File: config.mk
export PLATFORM = ihp-sg13g2
export DESIGN_NAME = uart_host_flat
export DESIGN_NICKNAME = d
export VERILOG_FILES = /design/src/rtl/uart_pkg.sv /design/src/rtl/uart_host_if.sv /design/src/rtl/uart_host_rx.sv /design/src/rtl/uart_host.sv /design/src/flat_wrapper.sv
export SDC_FILE = /design/constraint.sdc
export NUM_CORES = 1
export LEC_CHECK = 0
export ABC_AREA = 1
export BUFFER_PORTS_ARGS = -buffer_cell sg13g2_buf_1
export CAP_MARGIN = 40
export CORE_UTILIZATION = 45
export CTS_CLUSTER_DIAMETER = 80
export DETAILED_ROUTE_END_ITERATION = 16
export PLACE_DENSITY = 0.73
export SYNTH_ARGS = -nofsm -noshare
export SYNTH_HDL_FRONTEND = slang
export SYNTH_SLANG_ARGS = --single-unit
File: constraint.sdc
create_clock -name clk -period 2.8 [get_ports clk]
set_input_delay 0.56 -clock clk [delete_from_list [all_inputs] [get_ports clk]]
set_output_delay 0.56 -clock clk [all_outputs]
set_load 0.01 [all_outputs]
File: src/rtl/uart_pkg.sv
// Shared packet layout, timing constants, parity helper and FSM encodings
// for the host-side register-file UART.
package uart_pkg;
  localparam int OVERSAMPLE     = 16;
  localparam int PKT_W          = 18;
  localparam int ADDR_LSB       = 9;
  localparam int DATA_LSB       = 1;
  localparam int WRB_BIT        = 0;
  localparam int PAR_BIT        = 17;
  localparam int FRAME_BITS     = PKT_W + 2;
  localparam int TIMEOUT_CYCLES = 1024;

  typedef struct packed {
    logic       par;
    logic [7:0] addr;
    logic [7:0] data;
    logic       wrb;
  } pkt_t;

  typedef enum logic [1:0] {IDLE, TX, WAIT_RSP, DONE} state_t;
  typedef enum logic [1:0] {RX_HUNT, RX_START, RX_DATA, RX_STOP} rx_state_t;

  function automatic logic pkt_parity(input logic [PKT_W-2:0] body);
    return ~^body;
  endfunction
endpackage

File: src/rtl/uart_host_if.sv
// Request/response handshake between the harness and the UART host.
interface uart_host_if;
  logic       req_valid;
  logic       req_ready;
  logic       req_write;
  logic [7:0] req_addr;
  logic [7:0] req_wdata;
  logic       rsp_valid;
  logic       rsp_write;
  logic [7:0] rsp_rdata;
  logic       rsp_parity_err;
  logic       rsp_addr_err;
  logic       rsp_timeout;

  modport master (
    output req_valid, req_write, req_addr, req_wdata,
    input  req_ready, rsp_valid, rsp_write, rsp_rdata,
           rsp_parity_err, rsp_addr_err, rsp_timeout
  );
  modport slave (
    input  req_valid, req_write, req_addr, req_wdata,
    output req_ready, rsp_valid, rsp_write, rsp_rdata,
           rsp_parity_err, rsp_addr_err, rsp_timeout
  );
endinterface

File: src/rtl/uart_host_rx.sv
// Reply receiver: 2-flop synchronizer, mid-bit confirmed start detect,
// 16x sampling of 18 LSB-first bits plus stop. Held in hunt while en is low.
module uart_host_rx
  import uart_pkg::*;
(
  input  logic             clk,
  input  logic             reset_n,
  input  logic             en,
  input  logic             piso,
  output logic             start_det,
  output logic             done,
  output logic             stop_err,
  output logic [PKT_W-1:0] data
);
  localparam logic [3:0] MID  = 4'(OVERSAMPLE/2 - 1);
  localparam logic [3:0] LAST = 4'(OVERSAMPLE - 1);

  logic [1:0] sync;
  logic       s, s_d;
  rx_state_t  st;
  logic [3:0] cnt;
  logic [4:0] nbit;

  assign s         = sync[1];
  assign start_det = en && st == RX_HUNT && s_d && !s;

  always_ff @(posedge clk) begin
    if (!reset_n) begin
      sync <= 2'b11;
      s_d  <= 1'b1;
    end else begin
      sync <= {sync[0], piso};
      s_d  <= s;
    end
  end

  always_ff @(posedge clk) begin
    if (!reset_n) begin
      st       <= RX_HUNT;
      cnt      <= '0;
      nbit     <= '0;
      done     <= 1'b0;
      stop_err <= 1'b0;
      data     <= '0;
    end else if (!en) begin
      st   <= RX_HUNT;
      cnt  <= '0;
      nbit <= '0;
      done <= 1'b0;
    end else begin
      done <= 1'b0;
      case (st)
        RX_HUNT: if (start_det) begin
          st  <= RX_START;
          cnt <= '0;
        end
        // a line that is high again at mid start-bit was only a glitch
        RX_START: if (cnt == MID) begin
          cnt  <= '0;
          nbit <= '0;
          st   <= s ? RX_HUNT : RX_DATA;
        end else cnt <= cnt + 4'd1;
        RX_DATA: if (cnt == LAST) begin
          cnt  <= '0;
          data <= {s, data[PKT_W-1:1]};
          nbit <= nbit + 5'd1;
          if (nbit == 5'(PKT_W - 1)) st <= RX_STOP;
        end else cnt <= cnt + 4'd1;
        RX_STOP: if (cnt == LAST) begin
          cnt      <= '0;
          done     <= 1'b1;
          stop_err <= !s;
          st       <= RX_HUNT;
        end else cnt <= cnt + 4'd1;
        default: st <= RX_HUNT;
      endcase
    end
  end
endmodule

File: src/rtl/uart_host.sv
// Host initiator: serialises one request packet on posi and, for reads,
// collects the reply on piso. Optional read timeout under UART_HOST_TIMEOUT_EN.
module uart_host
  import uart_pkg::*;
(
  input  logic       clk,
  input  logic       reset_n,
  uart_host_if.slave bus,
  output logic       posi,
  input  logic       piso
);
  state_t                state, state_nx;
  pkt_t                  new_pkt;
  logic [7:0]            req_addr_q;
  logic                  req_wr;
  logic [FRAME_BITS-1:0] tx_sh;
  logic [3:0]            tx_cnt;
  logic [4:0]            tx_bit;
  logic                  accept, bit_end, tx_last;
  logic                  rx_en, rx_start, rx_done, rx_stop_err;
  logic [PKT_W-1:0]      rx_data;
  logic                  tmo_hit;

  assign accept  = bus.req_valid && bus.req_ready;
  assign bit_end = tx_cnt == 4'(OVERSAMPLE - 1);
  assign tx_last = state == TX && bit_end && tx_bit == 5'(FRAME_BITS - 1);
  // shifter idles at all-ones, so posi is the line idle level outside TX
  assign posi    = tx_sh[0];

  always_comb begin
    new_pkt.wrb  = bus.req_write;
    new_pkt.addr = bus.req_addr;
    new_pkt.data = bus.req_write ? bus.req_wdata : 8'h00;
    new_pkt.par  = pkt_parity({bus.req_addr, new_pkt.data, bus.req_write});
  end

  always_ff @(posedge clk) begin
    if (!reset_n) state <= IDLE;
    else          state <= state_nx;
  end

  always_comb begin
    state_nx = state;
    case (state)
      IDLE:     if (accept) state_nx = TX;
      TX:       if (tx_last) state_nx = req_wr ? DONE : WAIT_RSP;
      WAIT_RSP: if (rx_done || tmo_hit) state_nx = DONE;
      DONE:     state_nx = IDLE;
      default:  state_nx = IDLE;
    endcase
  end

  always_comb begin
    bus.req_ready = 1'b0;
    bus.rsp_valid = 1'b0;
    rx_en         = 1'b0;
    case (state)
      IDLE:     bus.req_ready = reset_n;
      WAIT_RSP: rx_en = 1'b1;
      DONE:     bus.rsp_valid = 1'b1;
      default:  ;
    endcase
  end

  always_ff @(posedge clk) begin
    if (!reset_n) begin
      tx_sh      <= '1;
      tx_cnt     <= '0;
      tx_bit     <= '0;
      req_addr_q <= '0;
      req_wr     <= 1'b0;
    end else if (accept) begin
      tx_sh      <= {1'b1, new_pkt, 1'b0};
      tx_cnt     <= '0;
      tx_bit     <= '0;
      req_addr_q <= bus.req_addr;
      req_wr     <= bus.req_write;
    end else if (state == TX) begin
      tx_cnt <= bit_end ? 4'd0 : tx_cnt + 4'd1;
      if (bit_end) begin
        tx_sh  <= {1'b1, tx_sh[FRAME_BITS-1:1]};
        tx_bit <= tx_bit + 5'd1;
      end
    end
  end

  // response fields are only rewritten on the way into DONE, so they hold
  always_ff @(posedge clk) begin
    if (!reset_n) begin
      bus.rsp_write      <= 1'b0;
      bus.rsp_rdata      <= '0;
      bus.rsp_parity_err <= 1'b0;
      bus.rsp_addr_err   <= 1'b0;
      bus.rsp_timeout    <= 1'b0;
    end else if (tx_last && req_wr) begin
      bus.rsp_write      <= 1'b1;
      bus.rsp_rdata      <= '0;
      bus.rsp_parity_err <= 1'b0;
      bus.rsp_addr_err   <= 1'b0;
      bus.rsp_timeout    <= 1'b0;
    end else if (state == WAIT_RSP && rx_done) begin
      bus.rsp_write      <= 1'b0;
      bus.rsp_rdata      <= rx_data[DATA_LSB +: 8];
      bus.rsp_parity_err <= rx_stop_err ||
                            (rx_data[PAR_BIT] != pkt_parity(rx_data[PKT_W-2:0]));
      bus.rsp_addr_err   <= (rx_data[ADDR_LSB +: 8] != req_addr_q) || rx_data[WRB_BIT];
      bus.rsp_timeout    <= 1'b0;
    end else if (tmo_hit) begin
      bus.rsp_write      <= 1'b0;
      bus.rsp_rdata      <= '0;
      bus.rsp_parity_err <= 1'b0;
      bus.rsp_addr_err   <= 1'b0;
      bus.rsp_timeout    <= 1'b1;
    end
  end

`ifdef UART_HOST_TIMEOUT_EN
  localparam int TMO_W = $clog2(TIMEOUT_CYCLES);
  logic [TMO_W-1:0] tmo_cnt;

  // restarting on a detected start gives a reply in flight its full window
  always_ff @(posedge clk) begin
    if (!reset_n || state != WAIT_RSP || rx_start) tmo_cnt <= '0;
    else                                           tmo_cnt <= tmo_cnt + TMO_W'(1);
  end
  assign tmo_hit = state == WAIT_RSP && !rx_done && tmo_cnt == TMO_W'(TIMEOUT_CYCLES - 1);
`else
  logic unused_rx_start;
  assign unused_rx_start = rx_start;
  assign tmo_hit         = 1'b0;
`endif

  uart_host_rx u_rx (
    .clk      (clk),
    .reset_n  (reset_n),
    .en       (rx_en),
    .piso     (piso),
    .start_det(rx_start),
    .done     (rx_done),
    .stop_err (rx_stop_err),
    .data     (rx_data)
  );
endmodule
File: src/flat_wrapper.sv
// flat-port wrapper written by rule: the top's interface ports become plain ports
module uart_host_flat import uart_pkg::*;
  (clk, reset_n, posi, piso, bus_req_valid, bus_req_write, bus_req_addr, bus_req_wdata, bus_req_ready, bus_rsp_valid, bus_rsp_write, bus_rsp_rdata, bus_rsp_parity_err, bus_rsp_addr_err, bus_rsp_timeout);
  uart_host_if bus_i ();
  input  logic clk;
  input  logic reset_n;
  output logic posi;
  input  logic piso;
  input wire logic [$bits(bus_i.req_valid)-1:0] bus_req_valid;
  input wire logic [$bits(bus_i.req_write)-1:0] bus_req_write;
  input wire logic [$bits(bus_i.req_addr)-1:0] bus_req_addr;
  input wire logic [$bits(bus_i.req_wdata)-1:0] bus_req_wdata;
  output wire logic [$bits(bus_i.req_ready)-1:0] bus_req_ready;
  output wire logic [$bits(bus_i.rsp_valid)-1:0] bus_rsp_valid;
  output wire logic [$bits(bus_i.rsp_write)-1:0] bus_rsp_write;
  output wire logic [$bits(bus_i.rsp_rdata)-1:0] bus_rsp_rdata;
  output wire logic [$bits(bus_i.rsp_parity_err)-1:0] bus_rsp_parity_err;
  output wire logic [$bits(bus_i.rsp_addr_err)-1:0] bus_rsp_addr_err;
  output wire logic [$bits(bus_i.rsp_timeout)-1:0] bus_rsp_timeout;
  assign bus_i.req_valid = bus_req_valid;
  assign bus_i.req_write = bus_req_write;
  assign bus_i.req_addr = bus_req_addr;
  assign bus_i.req_wdata = bus_req_wdata;
  assign bus_req_ready = bus_i.req_ready;
  assign bus_rsp_valid = bus_i.rsp_valid;
  assign bus_rsp_write = bus_i.rsp_write;
  assign bus_rsp_rdata = bus_i.rsp_rdata;
  assign bus_rsp_parity_err = bus_i.rsp_parity_err;
  assign bus_rsp_addr_err = bus_i.rsp_addr_err;
  assign bus_rsp_timeout = bus_i.rsp_timeout;
  uart_host u_core (.clk(clk), .reset_n(reset_n), .bus(bus_i), .posi(posi), .piso(piso));
endmodule
==> results.md, run 1 <==
- Placement Rows: 34
- Warning count from the yosys run: 1
- Path depth of the worst reg2reg path: 11
- Starting DRC count in detailed routing: 128
- Die X-Extent: 166 um
- Most frequently used cell type in the post-synthesis netlist: dfrbpq_1
- Combinational group share of total power: 7.5%
- Fraction of layout instances using a drive strength above 1: 5.58%
- Register bit total from synthesis: 84
- First-pass iteration count of the detailed router: 5
- Classification of the worst setup path: input pin to output pin
- Die Height: 166 um
- Wire length of the first global-routing pass: 20.7 mm
- Synthesized area per cell: 15.2 sq um
- Port Buffer Count: 34
- Initial core utilization: 46.1%
- Post-detail-place hpwl: 9.68 mm
- Antenna violations before repair: 0
- Power density over cell area: 290 mW/mm^2
- Cells after Synth: 511
- Post-synth cell types: 27
- Total Routing Usage GR: 6.32%
- Antenna diode instance count: 0
- Area occupied by multi-input gates: 0.00302 sq mm
- CP Max Fanout: 7
- Total of max-cap violations: 0
- Average wire per cell in the routed design: 18.4 um
- Post-detailed-route count of antenna-violating nets: 0
- Outcome: finished, violations left
- Type of element capturing the critical path: output pin
- Power spent charging and discharging nets: 0.460 mW
- CTS Hold Buffers Added: 0
- Pins over their fanout limit: 1
- Number of resized instances in the post-cts repair step: 0
- Clk Tree Root Cell: buf_4
- Count of endpoints failing hold in the final timing report: 0
- Tap cell count: 0
- Reg area: 0.00412 sq mm
- Total congestion overflow after global routing: 0
- Fin crit share: 55.3%
- Count of filler cells inserted in the layout: 966
- Setup violations, final: 0
- Share of power burned in the clock network: 28.8%
- Io pins: 36
- Postcts setup bufs: 0
- Layout overhead on the synthesized area: 17.0%
- Critical Path Start Type: input pin
- RSZ-0062 raised after global routing: no
- Maximum number of buffers from clock root to sink: 2
- Max Clock Skew: 0.00292 ns
- Portion of synthesized cell area occupied by the leading cell type: 53.0%
- Net total in the final layout: 674
- Setup WS post-layout: 1.25 ns
- TritonCTS clock tree: done
- Final min period: 1.55 ns
- Transition at the pin with the smallest max-transition slack: 0.312 ns
- Commonest cells post-synth: dfrbpq_1 (84), inv_1 (74), nor2_1 (64)
- Die Outline Area: 0.0277 sq mm
- Post-Synthesis Cell Area: 0.00777 sq mm
- Pin count of the biggest net entering global routing: 17
- Routed wire length: 12.2 mm
- Weighted congestion at the end of routability-driven global placement: 0.506
- Cell types occupying the most area after synthesis: dfrbpq_1 (53%), nor2_1 (6.0%), o21ai_1 (5.4%)
- Clock insertion delay at the later pin of the skew report: 0.33 ns
- Total power of the final layout: 2.63 mW
- Number of vias in the routed layout: 3415
- Post-placement worst setup slack: 1.05 ns
- Final Max Slew Viols: 0
- Vias in the first global route: 3498
- Clock buffer count from CTS: 17
- Type of the tightest min-delay check: register to register
- Max rail drop VDD: 2440 uV
- Register area share after synthesis: 53.0%
- Prevailing post-synth register cell: dfrbpq_1
- Required time at the worst-slack endpoint: 2.24 ns
- Core Util, Final: 54.0%
- Worst-case register-to-register setup slack: 1.26 ns
- CTS H-Tree Depth: 4
- Post-CTS clock slew at the launch and capture registers of the worst setup and hold paths: 0.03 ns
- Maximum operating frequency: 646 MHz
- Capturing point of the worst reg2reg path: u_core.u_rx.data[15]$_SDFFE_PN0P_
- Critical Path AT: 0.99 ns
- Capturing instance or port of the critical path: bus_req_ready
- Number of clock sinks: 84
- Startpoint of the most critical register-to-register path: u_core.u_rx.cnt[0]$_SDFFE_PN0P_
- Detailed-route vias per instance: 5.15
- # DRC: 0
- Setup TNS Final: 0 ns
- Biggest area consumer among synthesized cells: dfrbpq_1
- Int Pwr: 2.17 mW
- Worst-case headroom to the max-slew limit: 87.6%
- Core Region: 0.0168 sq mm
- Critical Path Start: reset_n
- Seq pwr share: 63.7%
- Switching part of the total power: 17.5%
- Leakage: 516 nW
- Violated checks: fanout limit
[metrics by stage]
| stage | hold WS [ns] | area (sq um) | instances |
|---|---|---|---|
| after floorplan | 0.253 | 8370 | 594 |
| after CTS | 0.269 | 9090 | 663 |
| after global placement | 0.255 | 8630 | 634 |
| final | 0.266 | 9090 | 663 |
| after global routing | 0.275 | 9090 | 663 |
| after detailed placement | 0.260 | 8630 | 634 |
[worst min-delay path by stage]
stage | depth (start not counted) | end | from | slack, ns
finish | 1 | u_core.u_rx.sync[1]$_SDFF_PN1_ | u_core.u_rx.sync[0]$_SDFF_PN1_ | 0.27
global route | 1 | u_core.u_rx.sync[1]$_SDFF_PN1_ | u_core.u_rx.sync[0]$_SDFF_PN1_ | 0.27
CTS | 1 | u_core.u_rx.sync[1]$_SDFF_PN1_ | u_core.u_rx.sync[0]$_SDFF_PN1_ | 0.27
detailed placement | 1 | u_core.u_rx.sync[1]$_SDFF_PN1_ | u_core.u_rx.sync[0]$_SDFF_PN1_ | 0.26
global placement | 1 | u_core.u_rx.sync[1]$_SDFF_PN1_ | u_core.u_rx.sync[0]$_SDFF_PN1_ | 0.26
floorplan | 1 | u_core.u_rx.sync[1]$_SDFF_PN1_ | u_core.u_rx.sync[0]$_SDFF_PN1_ | 0.25
[registers in the layout, indices dropped and copies added, names as in the netlist, 2 cells and up]
register,flops
u_core.bus.rsp_rdata,8
u_core.req_addr_q,8
u_core.state,2
u_core.tx_bit,5
u_core.tx_cnt,4
u_core.tx_sh,19
u_core.u_rx.cnt,4
u_core.u_rx.data,18
u_core.u_rx.nbit,5
u_core.u_rx.st,2
u_core.u_rx.sync,2
[logic make-up after synthesis]
group                  after synthesis  synth area share, %
AND/OR/NAND/NOR                    186                 19.7
buffers and inverters              100                 7.99
other                                2                0.187
AO/OA/AOI/OAI                      111                 13.9
flip-flops                          84                 53.0
XOR/XNOR                            28                 5.23
[cells in the final DEF, fill, tap and decap left out]
cell type	netlist	layout
inv_1	74	86
dfrbpq_1	84	84
tiehi	1	84
nor2_1	64	64
buf_1	9	59
nand2_1	51	51
o21ai_1	46	46
a21oi_1	45	45
nand3_1	22	22
xnor2_1	20	20
nor3_1	17	17
buf_8	0	16
a221oi_1	10	10
a22oi_1	10	10
xor2_1	8	8
inv_2	7	7
nand2b_1	7	7
nor2_2	5	5
nor2b_1	5	5
nand2_2	3	3
nand4_1	3	3
nor3_2	3	3
nor2b_2	2	2
and2_1	2	2
nor4_1	2	2
tielo	1	1
buf_4	2	1
[metal layers]
layer	vias up	part of all wire [%]	track usage, %	routed length [um]
Metal3	45	41	9.51	4970
Metal4	0	1.5	0	188
Metal2	1446	58	16.6	7020
Metal1	1924	-	-	-
Metal5	-	0	0	0
[worst max-delay path: stages]
cell and delay (ns):
buf_1 0.13, inv_1 0.07, nor2_1 0.09, buf_1 0.14
[area by class of cell]
class	instances	area share, %
multi-input cells	325	33.2
flip-flops and latches	84	45.3
inverters	81	4.99
repair buffers	59	4.71
clock buffers	17	4.31
tie cells	85	6.79
clock inverters	12	0.719
[power by group through the flow]
stage | clock (mW) | sequential, mW | combinational (mW)
global route | 0.828 | 1.68 | 0.225
global placement | 0 | 1.69 | 0.190
floorplan | 0 | 1.69 | 0.148
detailed placement | 0 | 1.70 | 0.195
CTS | 0.778 | 1.68 | 0.197
finish | 0.759 | 1.68 | 0.198
(Power assumes the default switching activity.)
==> inputs of run 2 (changes only) <==
- ABC_AREA: 1 -> 0
- PLACE_DENSITY: 0.73 -> 0.76
- clock period: 2.8 -> 1.4 ns (I/O delays scaled with it)
==> run 2 against run 1 <==
Effect of this change:
- the run still ends with fanout limit unresolved
- register-to-register slack lost 1.2 ns
- die area grew 2.5%
- hold slack worse by 0.17 ns
- count of clock-buffer cells in the layout did not move
- synthesized cell count decreased by 9.6%
- largest power group unchanged
==> results.md, run 2 <==
- Routed wire length: 12.3 mm
- Starting DRC count in detailed routing: 159
- Average wire per cell in the routed design: 20.1 um
- Fraction of layout instances using a drive strength above 1: 6.53%
- Die Height: 168 um
- Fin crit share: 94.6%
- Net total in the final layout: 624
- Critical Path AT: 1.54 ns
- Wire length of the first global-routing pass: 20.1 mm
- Maximum operating frequency: 755 MHz
- Register bit total from synthesis: 84
- Layout overhead on the synthesized area: 14.2%
- Highest-count cells in the layout ignoring fill and taps: dfrbpq_1 (84), tiehi (84), buf_1 (67)
- Antenna diode instance count: 0
- Reg area: 0.00412 sq mm
- TritonCTS clock tree: done
- Biggest area consumer among synthesized cells: dfrbpq_1
- Clock buffer count from CTS: 17
- Number of vias in the routed layout: 3281
- Most frequently used cell type in the post-synthesis netlist: dfrbpq_1
- Cells after Synth: 462
- Count of filler cells inserted in the layout: 985
- Startpoint of the most critical register-to-register path: u_core.state[0]$_SDFFE_PN0P_
- Antenna violations before repair: 0
- Number of clock sinks: 84
- First-pass iteration count of the detailed router: 4
- Total Routing Usage GR: 6.25%
- Classification of the worst setup path: register to register
- Required time at the worst-slack endpoint: 1.62 ns
- CTS H-Tree Depth: 4
- Outcome: finished, violations left
- Setup WS post-layout: 0.0759 ns
- Area occupied by multi-input gates: 0.00332 sq mm
- Post-detailed-route count of antenna-violating nets: 0
- Post-place instance area: 0.00868 sq mm
- Clk Tree Root Cell: buf_4
- Total of max-cap violations: 0
- Final Max Slew Viols: 0
- Total power of the final layout: 5.03 mW
- Pin count of the biggest net entering global routing: 17
- Count of endpoints failing hold in the final timing report: 0
- Initial core utilization: 46.9%
- Placement Rows: 34
- Max Clock Skew: 0.00348 ns
- Core Util, Final: 53.6%
- CTS Hold Buffers Added: 0
- Detailed-route vias per instance: 5.35
- Final min period: 1.32 ns
- Maximum number of buffers from clock root to sink: 2
- Worst-case headroom to the max-slew limit: 89.8%
- Cell types occupying the most area after synthesis: dfrbpq_1 (51%), xnor2_1 (6.2%), nand2_1 (5.1%)
- Transition at the pin with the smallest max-transition slack: 0.255 ns
- Worst Min Path Start: piso
- Io pins: 36
- Top Registers: u_core.tx_sh: 19 flops, u_core.u_rx.data: 18 flops
- # DRC: 0
- Worst-case register-to-register setup slack: 0.08 ns
- Port Buffer Count: 34
- Setup TNS Final: 0 ns
- Max reg flops: 19
- Commonest cells post-synth: dfrbpq_1 (84), nand2_1 (56), a21oi_1 (40)
- Final design area excluding fillers: 0.00915 sq mm
- Clock insertion delay at the later pin of the skew report: 0.34 ns
- Post-Synthesis Cell Area: 0.00802 sq mm
- Type of the tightest min-delay check: input pin to register
- Post-route non-filler standard cell count: 613
- Max rail drop VDD: 4010 uV
- Synthesized area per cell: 17.4 sq um
- Leakage: 530 nW
- Register area share after synthesis: 51.3%
- DP Cell Count: 582
- Core Region: 0.0171 sq mm
- Hold Crit Endpoint: u_core.u_rx.sync[0]$_SDFF_PN1_
- Warning count from the yosys run: 1
- Violated checks: fanout limit
- Cell chain of the critical path: nand3b_1 -> nor3_2 -> and3_2 -> a21o_2 -> buf_2 -> a21oi_2
- Die Outline Area: 0.0284 sq mm
- Post-synth cell types: 37
- Top register by number of flip-flops: u_core.tx_sh
- Hold Path Depth: 2
- Capturing point of the worst reg2reg path: u_core.bus.rsp_rdata[3]$_SDFFE_PP0P_
- CP Max Fanout: 8
- Post-CTS clock slew at the launch and capture registers of the worst setup and hold paths: 0.03 ns
- Post-detail-place hpwl: 9.61 mm
- Critical Path Start Type: register
- RSZ-0062 raised after global routing: no
- Total congestion overflow after global routing: 0
- Path depth of the worst reg2reg path: 6
- Worst Path Buf+Inv: 1
- Setup violations, final: 0
- Vias in the first global route: 3372
- Worst hold slack: 0.0945 ns
- Prevailing post-synth register cell: dfrbpq_1
- Critical Path Max Stage Delay: 0.25 ns
- Portion of synthesized cell area occupied by the leading cell type: 51.3%
- Tap cell count: 0
- Kind of cell adding the most delay to the critical path: simple AND/OR/NAND/NOR gates
- Weighted congestion at the end of routability-driven global placement: 0.460
- Type of element capturing the critical path: register
- Pins over their fanout limit: 1
- Post-placement worst setup slack: 0.0895 ns
- Library cell contributing the largest single delay on the critical path: dfrbpq_1
- Die X-Extent: 168 um
- Power density over cell area: 549 mW/mm^2
==> run 2: final cells by class <==
cell class | instances | share of cell area, %
clock inverter | 12 | 0.714
sequential | 84 | 45.0
multi-input combinational | 324 | 36.3
tie | 85 | 6.74
clock buffer | 17 | 4.28
inverter | 21 | 1.27
timing repair buffer | 70 | 5.77
==> run 2: worst max path at each step <==
stage | from | endpoint | slack (ns) | cells after the start
2_1_floorplan | u_core.state[1]$_SDFFE_PN0P_ | u_core.bus.rsp_parity_err$_SDFFE_PP0P_ | 0.25 | 8
3_3_place_gp | u_core.state[1]$_SDFFE_PN0P_ | u_core.bus.rsp_rdata[6]$_SDFFE_PP0P_ | 0.13 | 6
3_5_place_dp | u_core.state[0]$_SDFFE_PN0P_ | u_core.bus.rsp_rdata[3]$_SDFFE_PP0P_ | 0.09 | 6
4_1_cts | u_core.state[0]$_SDFFE_PN0P_ | u_core.bus.rsp_rdata[3]$_SDFFE_PP0P_ | 0.08 | 6
5_1_grt | u_core.state[0]$_SDFFE_PN0P_ | u_core.bus.rsp_rdata[3]$_SDFFE_PP0P_ | 0.01 | 6
6_report | u_core.state[0]$_SDFFE_PN0P_ | u_core.bus.rsp_rdata[3]$_SDFFE_PP0P_ | 0.08 | 6
==> run 2: repair_timing <==
item                                    4_1_cts  5_1_grt
gates resized for setup                       0        1
setup buffers                                 0        2
endpoints found under the setup margin        0       12
==> run 2: cells by family after synthesis <==
family,share of synthesized area (%)
compound gates,13.2
xor+xnor,9.96
buf+inv,7.11
flops,51.3
mux,1.13
other cells,0.181
simple gates,17.1
==> run 2: power by group <==
part	internal [mW]	switching [mW]
Sequential	3.24	0.0212
Clock	0.887	0.629
Combinational	0.0965	0.151
Total	4.22	0.801
==> run 2: layer usage <==
metal / share of wire, % / global-route usage (%) / vias up / wire (um)
Metal1: - / - / 1796 / -
Metal2: 59 / 17.1 / 1450 / 7250
Metal3: 40 / 8.85 / 35 / 4940
Metal4: 1.3 / 0 / 0 / 155
Metal5: 0 / 0 / - / 0
==> inputs of run 3 (changes only) <==
- CTS_CLUSTER_SIZE: unset -> 8
- SYNTH_HIERARCHICAL: unset -> 1
- TNS_END_PERCENT: unset -> 100
==> run 3 against run 2 <==
Effect of this change:
- the run still ends with fanout limit unresolved
- sequential share of layout area is 0.76 points lower
- cell area is 1.7% higher
- clock skew is essentially flat
- die area is 0.48% lower
- via count up 4.9%
- flip-flop and latch count unchanged
- largest cell class unchanged
- largest power group unchanged
==> results.md, run 3 <==
- Post-Synthesis Cell Area: 0.00797 sq mm
- Final min period: 1.26 ns
- Commonest cells post-synth: dfrbpq_1 (84), nand2_1 (57), o21ai_1 (46)
- Classification of the worst setup path: register to output pin
- DP Cell Count: 604
- Type of the tightest min-delay check: input pin to register
- Required time at the worst-slack endpoint: 1.12 ns
- Starting DRC count in detailed routing: 167
- Hold Crit Endpoint: u_core/u_rx/sync[0]$_SDFF_PN1_
- Worst hold slack: 0.103 ns
- Initial core utilization: 46.8%
- Hold Path Depth: 2
- Net total in the final layout: 646
- Type of element capturing the critical path: output pin
- Library cell contributing the largest single delay on the critical path: dfrbpq_1
- Total congestion overflow after global routing: 0
- Port Buffer Count: 34
- Cells after Synth: 471
- Worst-case register-to-register setup slack: 0.15 ns
- Worst Min Path Start: piso
- Top Registers: u_core/tx_sh: 19 flops, u_core/u_rx/data: 18 flops
- Most frequently used cell type in the post-synthesis netlist: dfrbpq_1
- Clock buffer count from CTS: 17
- TritonCTS clock tree: done
- Most common cell on crit path: buf_1
- Violated checks: fanout limit
- Startpoint of the most critical register-to-register path: u_core/state[1]$_SDFFE_PN0P_
- Power density over cell area: 538 mW/mm^2
- Biggest area consumer among synthesized cells: dfrbpq_1
- Worst Path Buf+Inv: 3
- CTS H-Tree Depth: 4
- Max Clock Skew: 0.00392 ns
- Fraction of layout instances using a drive strength above 1: 4.25%
- Antenna violations before repair: 0
- First-pass iteration count of the detailed router: 4
- Clk Tree Root Cell: buf_4
- Post-route non-filler standard cell count: 635
- Post-synth cell types: 35
- Path depth of the worst reg2reg path: 7
- Cell chain of the critical path: buf_1 -> nor3_1 -> buf_1 -> buf_1
- Cell types occupying the most area after synthesis: dfrbpq_1 (52%), xnor2_1 (6.6%), o21ai_1 (5.2%)
- Routed wire length: 12.6 mm
- Worst-case headroom to the max-slew limit: 90.4%
- Register bit total from synthesis: 84
- Core Region: 0.0170 sq mm
- Post-detailed-route count of antenna-violating nets: 0
- Maximum number of buffers from clock root to sink: 2
- Number of clock sinks: 84
- Vias in the first global route: 3524
- Setup WS post-layout: 0.143 ns
- Post-detail-place hpwl: 9.81 mm
- Antenna diode instance count: 0
- Kind of cell adding the most delay to the critical path: buffers and inverters
- Top register by number of flip-flops: u_core/tx_sh
- Weighted congestion at the end of routability-driven global placement: 0.498
- Average wire per cell in the routed design: 19.8 um
- Wire length of the first global-routing pass: 21.2 mm
- Highest-count cells in the layout ignoring fill and taps: dfrbpq_1 (84), tiehi (84), buf_1 (73)
- Max rail drop VDD: 11300 uV
- Prevailing post-synth register cell: dfrbpq_1
- Final design area excluding fillers: 0.00931 sq mm
- Layout overhead on the synthesized area: 16.9%
- Detailed-route vias per instance: 5.42
- Critical Path Max Stage Delay: 0.20 ns
- Post-placement worst setup slack: 0.0574 ns
- Post-place instance area: 0.00883 sq mm
- Clock insertion delay at the later pin of the skew report: 0.33 ns
- Fin crit share: 89.8%
- Count of filler cells inserted in the layout: 957
- Critical Path AT: 0.98 ns
- Register area share after synthesis: 51.7%
- Io pins: 36
- Transition at the pin with the smallest max-transition slack: 0.241 ns
- Tap cell count: 0
- Critical Path Start: u_core/state[0]$_SDFFE_PN0P_
- Synthesized area per cell: 16.9 sq um
- Total power of the final layout: 5.01 mW
- Count of endpoints failing hold in the final timing report: 0
- Max reg flops: 19
- Pin count of the biggest net entering global routing: 17
- Post-CTS clock slew at the launch and capture registers of the worst setup and hold paths: 0.04 ns
- CTS Hold Buffers Added: 0
- Portion of synthesized cell area occupied by the leading cell type: 51.7%
- Die Height: 168 um
- Capturing point of the worst reg2reg path: u_core/bus.rsp_rdata[7]$_SDFFE_PP0P_
- Total Routing Usage GR: 6.39%
- Die X-Extent: 168 um
- Leakage: 520 nW
- Critical Path Start Type: register
- CP Max Fanout: 4
- Pins over their fanout limit: 1
- Maximum operating frequency: 795 MHz
- Placement Rows: 34
- Final Max Slew Viols: 0
- Warning count from the yosys run: 5
- # DRC: 0
- Setup violations, final: 0
- Total of max-cap violations: 0
- Number of vias in the routed layout: 3443
- Outcome: finished, violations left
- Die Outline Area: 0.0282 sq mm
## run 3: changes by cell type in the layout (fill, tap and decap cells not counted), sizes merged, moves of 8 or more
cell and delta:
o21ai +26, a21oi -23, nand3 +14, a22oi -13, buf +9, xor2 -8
## run 3: kinds of logic after synthesis
group,share of synthesized area (%)
DFF,51.7
buffers and inverters,5.24
AOI/OAI and AO/OA,11.3
other,0.273
and+or+nand+nor,20.6
xor gates and xnor gates,8.93
muxes,2.05
## run 3: worst max path at each step
stage | to | slack [ns] | cells after the start
finish | bus_req_ready | 0.14 | 4
global route | u_core/bus.rsp_rdata[4]$_SDFFE_PP0P_ | -0.006 | 7
CTS | u_core/tx_sh[7]$_SDFFE_PN1P_ | 0.05 | 7
detailed placement | u_core/tx_sh[8]$_SDFFE_PN1P_ | 0.06 | 7
global placement | u_core/tx_sh[7]$_SDFFE_PN1P_ | 0.11 | 7
floorplan | u_core/tx_sh[9]$_SDFFE_PN1P_ | 0.15 | 7
## run 3: through the flow
stage	setup TNS (ns)	utilization (%)
2_1_floorplan	0	-
3_3_place_gp	0	51.8
3_5_place_dp	0	51.8
4_1_cts	0	54.5
5_1_grt	-0.0103	54.7
6_report	0	54.7
## run 3: metal layers
layer   up-vias  global-route usage, %  routed length, um
Metal5        -                      0                  0
Metal2     1498                   16.9               7120
Metal3       49                   9.49               5240
Metal1     1896                      -                  -
Metal4        0                 0.0485                234
## run 3: worst register-to-register path, delay by kind of cell, from the launching register on
| kind | cells | stage delay [ns] |
|---|---|---|
| buffers and inverters | 1 | 0.14 |
| flip-flops | 1 | 0.21 |
| AND/OR/NAND/NOR | 4 | 0.55 |
| AO/OA/AOI/OAI | 2 | 0.24 |
## run 3: cell type report
cell class	count	area [sq um]	area share, %
clock buffer	17	392	4.21
clock inverter	12	65.3	0.701
inverter	20	109	1.17
sequential	84	4120	44.2
multi-input combinational	338	3410	36.7
timing repair buffer	79	601	6.45
tie	85	617	6.63
## run 3: timing repair
| item | 4_1_cts | 5_1_grt |
|---|---|---|
| setup buffers | 0 | 2 |
| endpoints found under the hold margin | 0 | 0 |
| gates resized for setup | 0 | 2 |
| endpoints found under the setup margin | 0 | 21 |
## run 3: power by group
part | internal [mW] | switching [mW]
logic | 0.0946 | 0.135
registers | 3.25 | 0.0228
clock network | 0.886 | 0.629
total | 4.23 | 0.786
